==> config.mk <==
export PLATFORM = asap7
export DESIGN_NAME = sram_rw_init_ext_flat
export DESIGN_NICKNAME = d
export VERILOG_FILES = /design/src/rtl/sram_rw_init_ext_if.sv /design/src/rtl/sram_rw_init_ext.sv /design/src/flat_wrapper.sv
export SDC_FILE = /design/constraint.sdc
export NUM_CORES = 1
export LEC_CHECK = 0
export BUFFER_PORTS_ARGS = -buffer_cell BUFx2_ASAP7_75t_R
export CAP_MARGIN = 25
export CORE_MARGIN = 2
export CORE_UTILIZATION = 60
export CORNER = WC
export DETAILED_ROUTE_END_ITERATION = 16
export GPL_TIMING_DRIVEN = 0
export PLACE_DENSITY = 0.83
export SLEW_MARGIN = 30
export SYNTH_ARGS = -nofsm -noshare
export SYNTH_HDL_FRONTEND = slang
export SYNTH_SLANG_ARGS = --single-unit
==> constraint.sdc <==
# times in ps, capacitances in fF
create_clock -name clock -period 677 [get_ports clock]
set_clock_uncertainty 15 [all_clocks]
set_input_delay 101.55 -clock clock [delete_from_list [all_inputs] [get_ports clock]]
set_output_delay 101.55 -clock clock [all_outputs]
set_load 5 [all_outputs]
==> src/rtl/sram_rw_init_ext_if.sv <==
// sram_rw_init_ext_if: single read/write port bundle for the self-clearing SRAM wrapper
interface sram_rw_init_ext_if #(
    parameter int ADDR_W   = 7,
    parameter int WIDTH    = 5,
    parameter int MASK_SEG = 1
);
    logic [ADDR_W-1:0]   RW0_addr;
    logic                RW0_en;
    logic                RW0_wmode;
    logic [MASK_SEG-1:0] RW0_wmask;
    logic [WIDTH-1:0]    RW0_wdata;
    logic [WIDTH-1:0]    RW0_rdata;
    logic                RW0_rvalid;

    modport master (
        output RW0_addr, RW0_en, RW0_wmode, RW0_wmask, RW0_wdata,
        input  RW0_rdata, RW0_rvalid
    );

    modport slave (
        input  RW0_addr, RW0_en, RW0_wmode, RW0_wmask, RW0_wdata,
        output RW0_rdata, RW0_rvalid
    );
endinterface

==> src/rtl/sram_rw_init_ext.sv <==
// sram_rw_init_ext: single-port masked RAM with 1-cycle registered read and a hardware clear engine
module sram_rw_init_ext #(
    parameter int                DEPTH    = 128,
    parameter int                WIDTH    = 5,
    parameter int                MASK_SEG = 1,
    parameter int                ADDR_W   = $clog2(DEPTH),
    parameter logic [WIDTH-1:0]  INIT_VAL = '0
) (
    input  logic                 clock,
    input  logic                 reset,
    sram_rw_init_ext_if.slave    rw,
    input  logic                 init_req,
    output logic                 ready
);
    localparam int              G       = WIDTH / MASK_SEG;
    localparam logic [0:0]      S_CLEAR = 1'b0;
    localparam logic [0:0]      S_READY = 1'b1;
    localparam logic [ADDR_W:0] DEPTH_W = (ADDR_W + 1)'(DEPTH);
    localparam logic [ADDR_W-1:0] LAST  = ADDR_W'(DEPTH - 1);

    logic [WIDTH-1:0]  mem [DEPTH];
    logic [0:0]        state;
    logic [ADDR_W-1:0] ptr;
    logic              in_range;
    logic              acc;
    logic              wr;
    logic              rd;
    logic              clr_we;

    // Addresses past DEPTH never touch the array; reads of them return INIT_VAL.
    assign in_range = {1'b0, rw.RW0_addr} < DEPTH_W;
    assign ready    = state == S_READY;
    assign acc      = rw.RW0_en && ready && !reset;
    assign wr       = acc && rw.RW0_wmode && in_range;
    assign rd       = acc && !rw.RW0_wmode;
    assign clr_we   = state == S_CLEAR && !reset;

    // Clear sequencer: walk every entry once, then open the port; init_req restarts it from READY only.
    always_ff @(posedge clock) begin
        if (reset) begin
            state <= S_CLEAR;
            ptr   <= '0;
        end else if (state == S_CLEAR) begin
            state <= ptr == LAST ? S_READY : S_CLEAR;
            ptr   <= ptr == LAST ? '0 : ptr + ADDR_W'(1);
        end else if (init_req) begin
            state <= S_CLEAR;
            ptr   <= '0;
        end
    end

    // Array write: clear overrides the port with a full-width INIT_VAL, otherwise masked segment writes.
    always_ff @(posedge clock) begin
        if (clr_we) begin
            mem[ptr] <= INIT_VAL;
        end else if (wr) begin
            for (int i = 0; i < MASK_SEG; i++)
                if (rw.RW0_wmask[i])
                    mem[rw.RW0_addr][i*G +: G] <= rw.RW0_wdata[i*G +: G];
        end
    end

    // Read data is captured only on an accepted read and held otherwise; rvalid marks the update cycle.
    always_ff @(posedge clock) begin
        if (reset) begin
            rw.RW0_rdata  <= '0;
            rw.RW0_rvalid <= 1'b0;
        end else begin
            rw.RW0_rvalid <= rd;
            if (rd)
                rw.RW0_rdata <= in_range ? mem[rw.RW0_addr] : INIT_VAL;
        end
    end
endmodule

==> src/flat_wrapper.sv <==
// flat-port wrapper written by rule: the top's interface ports become plain ports
module sram_rw_init_ext_flat 
#(
    parameter int                DEPTH    = 128,
    parameter int                WIDTH    = 5,
    parameter int                MASK_SEG = 1,
    parameter int                ADDR_W   = $clog2(DEPTH),
    parameter logic [WIDTH-1:0]  INIT_VAL = '0
)
  (clock, reset, init_req, ready, rw_RW0_addr, rw_RW0_en, rw_RW0_wmode, rw_RW0_wmask, rw_RW0_wdata, rw_RW0_rdata, rw_RW0_rvalid);
  sram_rw_init_ext_if #(.ADDR_W(ADDR_W), .WIDTH(WIDTH), .MASK_SEG(MASK_SEG)) rw_i ();
  input  logic clock;
  input  logic reset;
  input  logic init_req;
  output logic ready;
  input wire logic [$bits(rw_i.RW0_addr)-1:0] rw_RW0_addr;
  input wire logic [$bits(rw_i.RW0_en)-1:0] rw_RW0_en;
  input wire logic [$bits(rw_i.RW0_wmode)-1:0] rw_RW0_wmode;
  input wire logic [$bits(rw_i.RW0_wmask)-1:0] rw_RW0_wmask;
  input wire logic [$bits(rw_i.RW0_wdata)-1:0] rw_RW0_wdata;
  output wire logic [$bits(rw_i.RW0_rdata)-1:0] rw_RW0_rdata;
  output wire logic [$bits(rw_i.RW0_rvalid)-1:0] rw_RW0_rvalid;
  assign rw_i.RW0_addr = rw_RW0_addr;
  assign rw_i.RW0_en = rw_RW0_en;
  assign rw_i.RW0_wmode = rw_RW0_wmode;
  assign rw_i.RW0_wmask = rw_RW0_wmask;
  assign rw_i.RW0_wdata = rw_RW0_wdata;
  assign rw_RW0_rdata = rw_i.RW0_rdata;
  assign rw_RW0_rvalid = rw_i.RW0_rvalid;
  sram_rw_init_ext #(.DEPTH(DEPTH), .WIDTH(WIDTH), .MASK_SEG(MASK_SEG), .ADDR_W(ADDR_W), .INIT_VAL(INIT_VAL)) u_core (.clock(clock), .reset(reset), .rw(rw_i), .init_req(init_req), .ready(ready));
endmodule
Word-level counts from Yosys, hierarchy flattened --
Memory sizes are Yosys's and may differ from the RTL's. A register that Yosys moved wholly into a read port is not among the register bits. Index checks and enable logic that the tools add are counted.
Word-level totals: bits in registers 9, bits in latches 0, bits in writable memories 640, ROM bits 0, output and inout port bits 7, word-level logic and storage cells 31, memories 1
Memory list:
- u_core.mem | words 128, width 5, read ports 1, clocked after Yosys merged registers in 1, write ports 1, line sram_rw_init_ext.sv:21 | logic [WIDTH-1:0] mem [DEPTH];
Operators by class: $add $sub $neg 1, $mul 0, divide/modulo/power cells 0, magnitude comparators 0, eq/ne operators 2, shifts and indexed selects 0, mux-type cells 15, bitwise operators 1, reduce and logical (&&, ||, !) cells 8
Operators by type and width (count):
- 2-to-1 mux 7 bit | 4
- 2-to-1 mux 1 bit | 10
- adder 7 x 1 -> 7 bit (second input constant) | 1
- == test 7 bit (second input constant) | 1
- logical AND 1 bit | 5
- 2-to-1 mux 5 bit | 1
- OR reduction 5 bit | 1
- zero test 1 bit | 2
- != test 2 bit (second input constant) | 1
- inverter 1 bit | 1

Logic depth before layout (Yosys ltp) --
Gate-level depths: netlist (run 1).
depth in word-level cells 8, gate-level depth with buffers 11, mapped depth without buffers 7

Worst setup path before layout (run 1) --
Ideal clock, no wire load.
path type input to register, start point input port rw_RW0_addr[0], end point memory u_core.mem[31][0], library setup time 28.5 ps, arrival 509.0 ps, required time 633.5 ps, setup slack 124.6 ps, stages 11, buffers on the path 6, path through BUFx6f INVx3 BUFx6f BUFx4f BUFx3 OA33x2 BUFx3 AO21x1 BUFx2 NAND2x1 OA21x2
On the way: word-level cells in the longest chain between the ends 1
RTL lines:
- start, declared | line flat_wrapper.sv:16 | input wire logic [$bits(rw_i.RW0_addr)-1:0] rw_RW0_addr;
- 2-to-1 mux 7 bit (no source line)
- end, declared | line sram_rw_init_ext.sv:21
Every way passes these cells.

Worst setup path after layout (run 1) --
start point register u_core.state, in the netlist u_core.ready, end point memory u_core.mem[4][0]
On the way: word-level cells in the longest chain between the ends 8, elaborated cells between the ends (all ways) 14, those cells by class mux (8); bitwise (1); reduce/logical (5)
RTL lines:
- start, declared | line sram_rw_init_ext.sv:22 | logic [0:0] state;
- start signal, assigned | line sram_rw_init_ext.sv:44 | state <= ptr == LAST ? S_READY : S_CLEAR;
- logical AND 1 bit (2 in a row) | line sram_rw_init_ext.sv:33 | assign acc = rw.RW0_en && ready && !reset;
- logical AND 1 bit | line sram_rw_init_ext.sv:34 | assign wr = acc && rw.RW0_wmode && in_range;
- 2-to-1 mux 1 bit | line sram_rw_init_ext.sv:56 | end else if (wr) begin
- 2-to-1 mux 1 bit | line sram_rw_init_ext.sv:54 | if (clr_we) begin
- 2-to-1 mux 1 bit (implied by the code) | line sram_rw_init_ext.sv:59 | mem[rw.RW0_addr][i*G +: G] <= rw.RW0_wdata[i*G +: G];
- OR reduction 5 bit (no source line)
- 2-to-1 mux 5 bit (no source line), or another cell as far along
Parallel ways exist; a longest one is shown, timed or not.

==> results of run 1 <==
==> state kept, by name, indices dropped and copies added, names as in the netlist <==
register,cells
u_core.mem,640
u_core.rw.RW0_rdata,5
u_core.rw.RW0_rvalid,1
u_core.ready,1
u_core.ptr,7
==> how the worst min path moves through the flow <==
stage | start | to | slack [ps]
CTS | reset | u_core.rw.RW0_rdata[0]$_SDFFE_PP0P_ | 5
detailed placement | u_core.mem[95][4]$_DFFE_PP_ | u_core.mem[95][4]$_DFFE_PP_ | 81
global route | reset | u_core.rw.RW0_rdata[0]$_SDFFE_PP0P_ | 4
finish | reset | u_core.rw.RW0_rdata[0]$_SDFFE_PP0P_ | 9
floorplan | u_core.mem[103][0]$_DFFE_PP_ | u_core.mem[103][0]$_DFFE_PP_ | 79
global placement | u_core.mem[75][2]$_DFFE_PP_ | u_core.mem[75][2]$_DFFE_PP_ | 80
==> stage by stage <==
step	setup WS, ps	utilization	instances	instance area, um^2
3_3_place_gp	-61.49	0.6233	3865	469.1
5_1_grt	18.81	0.6451	3934	485.4
2_1_floorplan	124.6	-	3592	460.2
6_report	19.46	0.6451	3934	485.4
3_5_place_dp	-61.25	0.6233	3865	469.1
4_1_cts	45.43	0.6448	3932	485.2
==> critical path, stage by stage, from the launching register on <==
cell                  delay (ps)
DFFHQNx1_ASAP7_75t_R          75
BUFx3_ASAP7_75t_R             50
INVx4_ASAP7_75t_R             31
AND5x2_ASAP7_75t_R            77
BUFx3_ASAP7_75t_R             55
OA21x2_ASAP7_75t_R            65
BUFx2_ASAP7_75t_R             93
NOR3x1_ASAP7_75t_R            97
NOR2x1_ASAP7_75t_R            29
AO21x1_ASAP7_75t_R            31
==> area by class of cell <==
cell class | instances | share of cell area
well taps | 253 | 0.01520
flip-flops and latches | 654 | 0.3929
clock inverters | 8 | 0.002163
repair buffers | 23 | 0.003514
clock buffers | 58 | 0.03103
inverters | 205 | 0.01862
multi-input cells | 2403 | 0.4840
plain buffers | 330 | 0.05262
==> logic make-up (layout without fill, tap and decap cells) <==
group / count (synthesis) / count (layout) / synth area share
buf+inv: 535 / 624 / 0.07515
simple gates: 1285 / 1285 / 0.2479
flops: 654 / 654 / 0.4144
compound gates: 1114 / 1114 / 0.2612
xor+xnor: 4 / 4 / 0.001394
==> repair_timing <==
action,CTS,global route
hold buffers,1,0
setup buffers,0,0
hold endpoints to repair,1,0
==> layer usage <==
metal,vias to the layer above,global-route usage
M3,3580,0.3208
M7,-,0
M1,12150,-
M5,35,0.04382
M2,18770,0.3564
M6,2,0
M4,444,0.08957
==> where the power goes <==
group	leakage [uW]	total (uW)	internal, uW	switching [uW]
Clock	0.336	699	370	329
Combinational	3.20	275	142	130
Sequential	2.04	974	929	42.4
==> cell usage in the layout, fill, tap and decap left out, types with 2 or more instances in the layout <==
cell type,Yosys,final
NAND2x1_ASAP7_75t_R,759,759
DFFHQNx1_ASAP7_75t_R,654,654
OA21x2_ASAP7_75t_R,565,565
BUFx2_ASAP7_75t_R,284,312
OA211x2_ASAP7_75t_R,249,249
INVx1_ASAP7_75t_R,203,203
AO21x1_ASAP7_75t_R,193,193
OR2x2_ASAP7_75t_R,141,141
NOR2x1_ASAP7_75t_R,120,120
AND2x2_ASAP7_75t_R,92,92
OR4x1_ASAP7_75t_R,83,83
AOI211x1_ASAP7_75t_R,61,61
OR3x1_ASAP7_75t_R,51,51
BUFx3_ASAP7_75t_R,33,35
BUFx16f_ASAP7_75t_R,0,34
AND3x1_ASAP7_75t_R,28,28
BUFx4f_ASAP7_75t_R,6,13
OA33x2_ASAP7_75t_R,12,12
AOI21x1_ASAP7_75t_R,12,12
OAI21x1_ASAP7_75t_R,10,10
INVx3_ASAP7_75t_R,1,6
AND4x1_ASAP7_75t_R,6,6
BUFx6f_ASAP7_75t_R,5,5
AO221x1_ASAP7_75t_R,5,5
BUFx8_ASAP7_75t_R,0,5
XNOR2x2_ASAP7_75t_R,4,4
AO32x1_ASAP7_75t_R,4,4
BUFx24_ASAP7_75t_R,0,4
OR5x1_ASAP7_75t_R,3,3
BUFx12f_ASAP7_75t_R,2,2
AO33x2_ASAP7_75t_R,2,2
==> results.cfg, run 1 <==
[layout]
post_route_cells_drive_above_1_share = 0.4042
fill_count = 3877
final-seq-area_um2 = 190.7
area_growth_pct = 5.474
num_antenna_cells = 0
final_net_count = 3673
footprint_of_the_multi_input_gates_um2 = 234.9

[yosys]
yosys.cell_types.count = 32
yosysWarnings = 1
ys_seq_area_frac = 0.4144
synth_most_common_cell = NAND2x1_ASAP7_75t_R
synth_seq_cells = 654
ys_top_cells_by_count = 759 x NAND2x1_ASAP7_75t_R, 654 x DFFHQNx1_ASAP7_75t_R, 565 x OA21x2_ASAP7_75t_R
synthesized_instance_count = 3592
netlist.top_cell.by_area = DFFHQNx1_ASAP7_75t_R
fraction_of_synthesized_cell_area_taken_by_the_top_area_cell_type = 0.4144
ys_top_cells_by_area = DFFHQNx1_ASAP7_75t_R 41%, NAND2x1_ASAP7_75t_R 14%, OA21x2_ASAP7_75t_R 13%
postSynth.topFlopCell = DFFHQNx1_ASAP7_75t_R
syn_area_per_cell_um2 = 0.1281
netlist_area_um2 = 460.2
synthesis.nets = 3610
asr_flop_ratio_synth = 0

[clock_network]
cts.reportedPaths.clkPinSlew_ps = 24
clock_tree_from_tritoncts = done
cts_buffers = 38
cts_repair_resize_count = 0
htree_num_levels = 2
clock_tree.buffer_depth = 3
cts_root_buffer_type = BUFx8_ASAP7_75t_R
clk-insertion-delay-late_ps = 141
cts.sink_count = 654

[timing]
worst_hold_slack_ps = 8.545
timing.fmax_mhz = 1521
relSlewSlack = 0.4309
timing_hold_violations_final = 0
final.min_clock_period_ps = 657.5
finalMaxSlewViolations = 0
worst-slew-pin-transition_ps = 182.1
final.setup.tns_ps = 0
finalSetupViolCount = 0
finalCritPeriodShare = 0.9713
grt_setup_unrepaired = no

[worst_setup_path]
crit_path_end_kind = flip-flop
rr_endpoint = u_core.mem[4][0]$_DFFE_PP_
critPathRequiredTime_ps = 773
crit_path_start_kind = flip-flop
r2r_setup_slack_ps = 19
crit_arrival_ps = 754
largest_fanout_of_any_net_on_the_critical_path = 10
crit_start = u_core.ready$_SDFF_PP0_
reg2reg_from = u_core.ready$_SDFF_PP0_
worstSetupEndpoint = u_core.mem[4][0]$_DFFE_PP_
critical_path_class = flip-flop to flip-flop
ff2ff_path_depth = 9

[global_route]
grt_pass1_vias = 29040
gr-usage-all-layers = 0.1650
first_pass_grt_wire_length_um = 19560
grt_max_degree = 24
grt_remaining_overflow = 0

[floorplan]
dieHeight_um = 31.70
initial_cell_density_of_the_core = 0.6116
floorplan.rows = 101
ioPinCount = 25
design.die.area_um2 = 1005
core_region_area_um2 = 752.5
die_width_um = 31.70

[flow_run]
cap_viol_max_count = 0

[worst_hold_path]
min_path_type = input port to flip-flop
hold-path-cell-count = 3

[routing]
wirelength_m2_um = 4360
avgRoutedWirePerCell_um = 3.640
via_count = 34980
m3_length_um = 6485
routed_wl_um = 14320
drtAntennaViolNets = 0
first_iter_violations = 935
m4WireLength_um = 2819
drt_pass_1_iters = 4
post-route-drc-count = 0
routed_via_density = 8.891

[power]
total_power_uw = 1948
max-vdd-ir-drop_mv = 2.503
power.density_nw_per_um2 = 4012
static-leakage-power_uw = 5.576

[place]
port_buffers = 20
place_congestion = 0.6805
dp_hpwl_um = 9807

[status]
outcome = completed
(Power assumes the default switching activity.)
==> run 2, diff against run 1 <==
- CELL_PAD_IN_SITES_DETAIL_PLACEMENT: not set -> 1
- CELL_PAD_IN_SITES_GLOBAL_PLACEMENT: not set -> 1
- CORE_UTILIZATION: 60 -> 51
- PLACE_DENSITY: 0.83 -> 0.87
==> results.cfg, run 2 (synthesis gave the netlist of run 1 again) <==
[clock_network]
postCtsSetupRepairBufs = 0
cts.sink_count = 654
htree_num_levels = 2
clk-insertion-delay-late_ps = 142
clock_tree_from_tritoncts = done
clock_tree.buffer_depth = 3
cts_buffers = 39
cts.reportedPaths.clkPinSlew_ps = 24
cts_root_buffer_type = BUFx8_ASAP7_75t_R

[worst_setup_path]
reg2reg_from = u_core.ready$_SDFF_PP0_
r2r_setup_slack_ps = 15
crit_path_end_kind = flip-flop
ff2ff_path_depth = 9
cp_cell_sequence = BUFx3 -> INVx4 -> AND5x2 -> BUFx3 -> OA21x2 -> BUFx2 -> NOR3x1 -> NOR2x1 -> AO21x1
critPathRequiredTime_ps = 774
cpMostUsedCell = BUFx3_ASAP7_75t_R
crit_slowest_cell = NOR3x1_ASAP7_75t_R
crit_arrival_ps = 758
rr_endpoint = u_core.mem[4][3]$_DFFE_PP_
crit_path_start_kind = flip-flop
peak_per_stage_delay_on_the_critical_path_ps = 102
largest_fanout_of_any_net_on_the_critical_path = 10
critical_path_class = flip-flop to flip-flop

[place]
placed_cells = 3888
port_buffers = 20
place_congestion = 0.6647
dp_hpwl_um = 10730

[worst_hold_path]
min_path_type = input port to flip-flop
hold_path_startpoint = init_req
hold-path-cell-count = 4
min_delay_worst_endpoint = u_core.ptr[0]$_SDFFE_PP0P_

[global_route]
grt_max_degree = 23
gr-usage-all-layers = 0.1563
use_m4 = 0.06852
grt_pass1_vias = 30300
grt_remaining_overflow = 0
first_pass_grt_wire_length_um = 21160
global_route.usage.m3 = 0.3131
grt-busiest-layer = M2
globalRoutem2Util = 0.3463

[routing]
drtAntennaViolNets = 0
routed_wl_um = 15700
drt_pass_1_iters = 6
routed_via_density = 8.964
via_count = 35470
first_iter_violations = 930
avgRoutedWirePerCell_um = 3.968
post-route-drc-count = 0

[floorplan]
dieHeight_um = 34.04
floorplan.rows = 110
ioPinCount = 25
die_width_um = 34.04
design.die.area_um2 = 1159
initial_cell_density_of_the_core = 0.5170
core_region_area_um2 = 890.1

[timing]
finalSetupViolCount = 0
grt_setup_unrepaired = no
finalMaxSlewViolations = 0
timing_hold_violations_final = 0
relSlewSlack = 0.3689
final.min_clock_period_ps = 661.5
timing.fmax_mhz = 1512
finalCritPeriodShare = 0.9771
worst-slew-pin-transition_ps = 202.0

[layout]
max_flop_register = u_core.mem
num_antenna_cells = 0
commonest_non_fill_non_tap_cell_in_the_layout = NAND2x1_ASAP7_75t_R
finalNonFillerCells = 3957
post_route_cells_drive_above_1_share = 0.4042
final_net_count = 3675
final_core_util = 0.5460
largest_register_ffs = 640
biggestRegsByFlops = u_core.mem (640), u_core.ptr (7), u_core.rw.RW0_rdata (5)
area_growth_pct = 5.598
layout_common_cells = 759 x NAND2x1_ASAP7_75t_R, 654 x DFFHQNx1_ASAP7_75t_R, 565 x OA21x2_ASAP7_75t_R, 312 x BUFx2_ASAP7_75t_R, 249 x OA211x2_ASAP7_75t_R

[flow_run]
cap_viol_max_count = 0

[power]
max-vdd-ir-drop_mv = 2.008
power.density_nw_per_um2 = 3999
static-leakage-power_uw = 5.568

[status]
outcome = completed
[run 2: cell types whose count changed in the layout (fill, tap and decap cells not counted), sizes merged]
| cell | delta |
|---|---|
| BUF | +4 |
| CKINVDC | +1 |
| INV | -5 |
[run 2: where the power goes]
group	internal (uW)	switching (uW)
logic	142	134
registers	930	42.7
clock network	362	328
[run 2: worst max-delay path, delay by kind of cell, from the launching register on]
| kind | cells | cell delay, ps |
|---|---|---|
| DFF | 1 | 75 |
| buffers and inverters | 4 | 225 |
| and+or+nand+nor | 3 | 205 |
| AOI/OAI and AO/OA | 2 | 100 |
[run 2: worst max path at each step]
stage                            startpoint                                   to  slack (ps)
finish              u_core.ready$_SDFF_PP0_           u_core.mem[4][3]$_DFFE_PP_          15
global route        u_core.ready$_SDFF_PP0_           u_core.mem[4][3]$_DFFE_PP_          12
CTS                 u_core.ready$_SDFF_PP0_           u_core.mem[4][3]$_DFFE_PP_          40
detailed placement           rw_RW0_addr[2]  u_core.rw.RW0_rdata[2]$_SDFFE_PP0P_         -83
global placement             rw_RW0_addr[2]  u_core.rw.RW0_rdata[2]$_SDFFE_PP0P_         -85
floorplan                    rw_RW0_addr[0]          u_core.mem[31][0]$_DFFE_PP_         125
[run 2: per-stage QoR]
step | worst slack, ps | total power [uW] | area (um^2) | setup TNS (ps) | hold WS [ps]
3_5_place_dp | -83.39 | 1268 | 469.7 | -11408 | 81.14
5_1_grt | 12.30 | 1968 | 486.0 | 0 | 15.61
6_report | 15.49 | 1943 | 486.0 | 0 | 23.62
3_3_place_gp | -84.78 | 1264 | 469.7 | -10687 | 80.53
2_1_floorplan | 124.6 | 1209 | 460.2 | 0 | 79.06
4_1_cts | 40.04 | 1929 | 485.8 | 0 | 13.28
[run 2: final cells by class]
type,instances,area [um^2]
Buffer,330,25.54
Clock buffer,61,15.02
Clock inverter,4,0.9185
Fill cell,6175,404.1
Inverter,205,9.040
Multi-Input combinational cell,2403,234.9
Sequential cell,654,190.7
Tap cell,276,8.048
Timing Repair Buffer,24,1.779
[run 2: routing by layer]
metal  up-vias  routed length [um]
M1       12150                   -
M2       19760                5156
M3        3187                7308
M4         354                2651
M5          21                 558
M6           0                  26
M7           -                   0
[run 2: repair_timing]
action,4_1_cts,5_1_grt
gates resized for setup,0,0
endpoints found under the setup margin,0,0
hold buffers,2,0
endpoints found under the hold margin,2,0
==> run 3, diff against run 2 <==
- ABC_CLOCK_PERIOD_IN_PS: not set -> 677
- RECOVER_POWER: not set -> 25
- SKIP_CTS_REPAIR_TIMING: not set -> 1
==> results.cfg, run 3 (synthesis gave the netlist of run 1 again) <==
[routing]
avgRoutedWirePerCell_um = 3.962
post-route-drc-count = 0
drt_pass_1_iters = 4
routed_wl_um = 15680
via_count = 35450
drtAntennaViolNets = 0
first_iter_violations = 901
routed_via_density = 8.961

[worst_setup_path]
peak_per_stage_delay_on_the_critical_path_ps = 103
critical-path-top-delay-family = buffers and inverters
crit_slowest_cell = NOR3x1_ASAP7_75t_R
worstSetupEndpoint = u_core.mem[4][3]$_DFFE_PP_
reg2reg_from = u_core.ready$_SDFF_PP0_
critical_path_class = flip-flop to flip-flop
rr_endpoint = u_core.mem[4][3]$_DFFE_PP_
cpMostUsedCell = BUFx3_ASAP7_75t_R
ff2ff_path_depth = 9
crit_arrival_ps = 760
critPathRequiredTime_ps = 773
r2r_setup_slack_ps = 13
crit_path_end_kind = flip-flop
crit_start = u_core.ready$_SDFF_PP0_
largest_fanout_of_any_net_on_the_critical_path = 10
cp_num_buf_inv = 4
crit_path_start_kind = flip-flop
critical_path_cell_count = 9
cp_cell_sequence = BUFx3 -> INVx4 -> AND5x2 -> BUFx3 -> OA21x2 -> BUFx2 -> NOR3x1 -> NOR2x1 -> AO21x1

[flow_run]
cap_viol_max_count = 0

[power]
power.switching_uw = 502.8
static-leakage-power_uw = 5.564
max-vdd-ir-drop_mv = 1.989
power.share.clock = 0.355
flop_pwr_share = 0.502
power.density_nw_per_um2 = 3997
sw_frac_of_total = 0.2589
p_int_uw = 1433
total_power_uw = 1942
comb_power_share = 0.144

[clock_network]
cts.sink_count = 654
cts_buffers = 39
cts.reportedPaths.clkPinSlew_ps = 24
cts_root_buffer_type = BUFx8_ASAP7_75t_R
clock_tree_from_tritoncts = done
clock_tree.buffer_depth = 3
htree_num_levels = 2
clk-insertion-delay-late_ps = 142

[global_route]
grt_pass1_vias = 30290
first_pass_grt_wire_length_um = 21160
gr-usage-all-layers = 0.1562
grt_remaining_overflow = 0
grt_max_degree = 23

[place]
place_congestion = 0.6647
port_buffers = 20
dp_hpwl_um = 10730
place_ws_ps = -83.39
dpl-instance-area_um2 = 469.7

[timing]
finalMaxSlewViolations = 0
worst_slack_ps = 13.31
worst-slew-pin-transition_ps = 203.1
final.min_clock_period_ps = 663.7
finalSetupViolCount = 0
final.setup.tns_ps = 0
grt_setup_unrepaired = no
relSlewSlack = 0.3653
finalCritPeriodShare = 0.9803
timing_hold_violations_final = 0
timing.fmax_mhz = 1507

[floorplan]
floorplan.rows = 110
die_width_um = 34.04
ioPinCount = 25
dieHeight_um = 34.04
design.die.area_um2 = 1159
core_region_area_um2 = 890.1
initial_cell_density_of_the_core = 0.5170

[layout]
post_route_cells_drive_above_1_share = 0.4041
final_net_count = 3674
fill_count = 6175
final_core_util = 0.5458
final-seq-area_um2 = 190.7
footprint_of_the_multi_input_gates_um2 = 234.9
area_growth_pct = 5.566
num_antenna_cells = 0
commonest_non_fill_non_tap_cell_in_the_layout = NAND2x1_ASAP7_75t_R
biggestRegsByFlops = u_core.mem (640), u_core.ptr (7), u_core.rw.RW0_rdata (5)
finish.instance_area_um2 = 485.8
max_flop_register = u_core.mem
layout_common_cells = 759 x NAND2x1_ASAP7_75t_R, 654 x DFFHQNx1_ASAP7_75t_R, 565 x OA21x2_ASAP7_75t_R, 316 x BUFx2_ASAP7_75t_R, 249 x OA211x2_ASAP7_75t_R
largest_register_ffs = 640

[status]
outcome = completed

[worst_hold_path]
min_path_type = input port to flip-flop
hold_path_startpoint = reset
hold-path-cell-count = 3
==> run 3: cell count changes in the layout (fill, tap and decap cells not counted) <==
cell | before | now
BUFx2_ASAP7_75t_R | 312 | 316
BUFx3_ASAP7_75t_R | 35 | 30
==> run 3: power groups by stage <==
stage	Combinational (uW)	Clock (uW)	Sequential (uW)
final	279	689	974
after detailed placement	271	0	998
after global placement	267	0	997
after global routing	284	708	977
after CTS	272	682	975
after floorplan	216	0	992
==> run 3: worst min-delay path: cells and delay by family <==
| family | cells | cell delay (ps) |
|---|---|---|
| simple gates | 1 | 31 |
| buf+inv | 2 | 49 |
==> run 3: layout make-up <==
cell class                      instances  share of cell area
Buffer                                330             0.05243
Clock buffer                           61             0.03091
Clock inverter                          4            0.001891
Inverter                              205             0.01861
Multi-Input combinational cell       2403              0.4836
Sequential cell                       654              0.3925
Tap cell                              276             0.01657
Timing Repair Buffer                   23            0.003511
==> run 3: per-layer routing <==
metal	routed length, um	GRT usage	vias to the layer above	part of all wire
M7	0	0	-	0
M6	44	0	0	0.0028
M5	553	0.03504	29	0.035
M4	2650	0.06858	368	0.17
M3	7318	0.3130	3182	0.47
M2	5108	0.3463	19730	0.33
M1	-	-	12150	-
==> run 3: how the worst min path moves through the flow <==
stage	endpoint	slack, ps
floorplan	u_core.mem[103][0]$_DFFE_PP_	79
global placement	u_core.mem[84][3]$_DFFE_PP_	81
detailed placement	u_core.mem[107][4]$_DFFE_PP_	81
CTS	u_core.ptr[0]$_SDFFE_PP0P_	-9
global route	u_core.rw.RW0_rdata[0]$_SDFFE_PP0P_	0.8
finish	u_core.rw.RW0_rdata[0]$_SDFFE_PP0P_	6
==> run 3: through the flow <==
| stage | cells | hold slack (ps) |
|---|---|---|
| CTS | 3953 | -9.333 |
| floorplan | 3592 | 79.06 |
| detailed placement | 3888 | 81.14 |
| global placement | 3888 | 80.53 |
| finish | 3956 | 6.487 |
| global route | 3956 | 0.8097 |
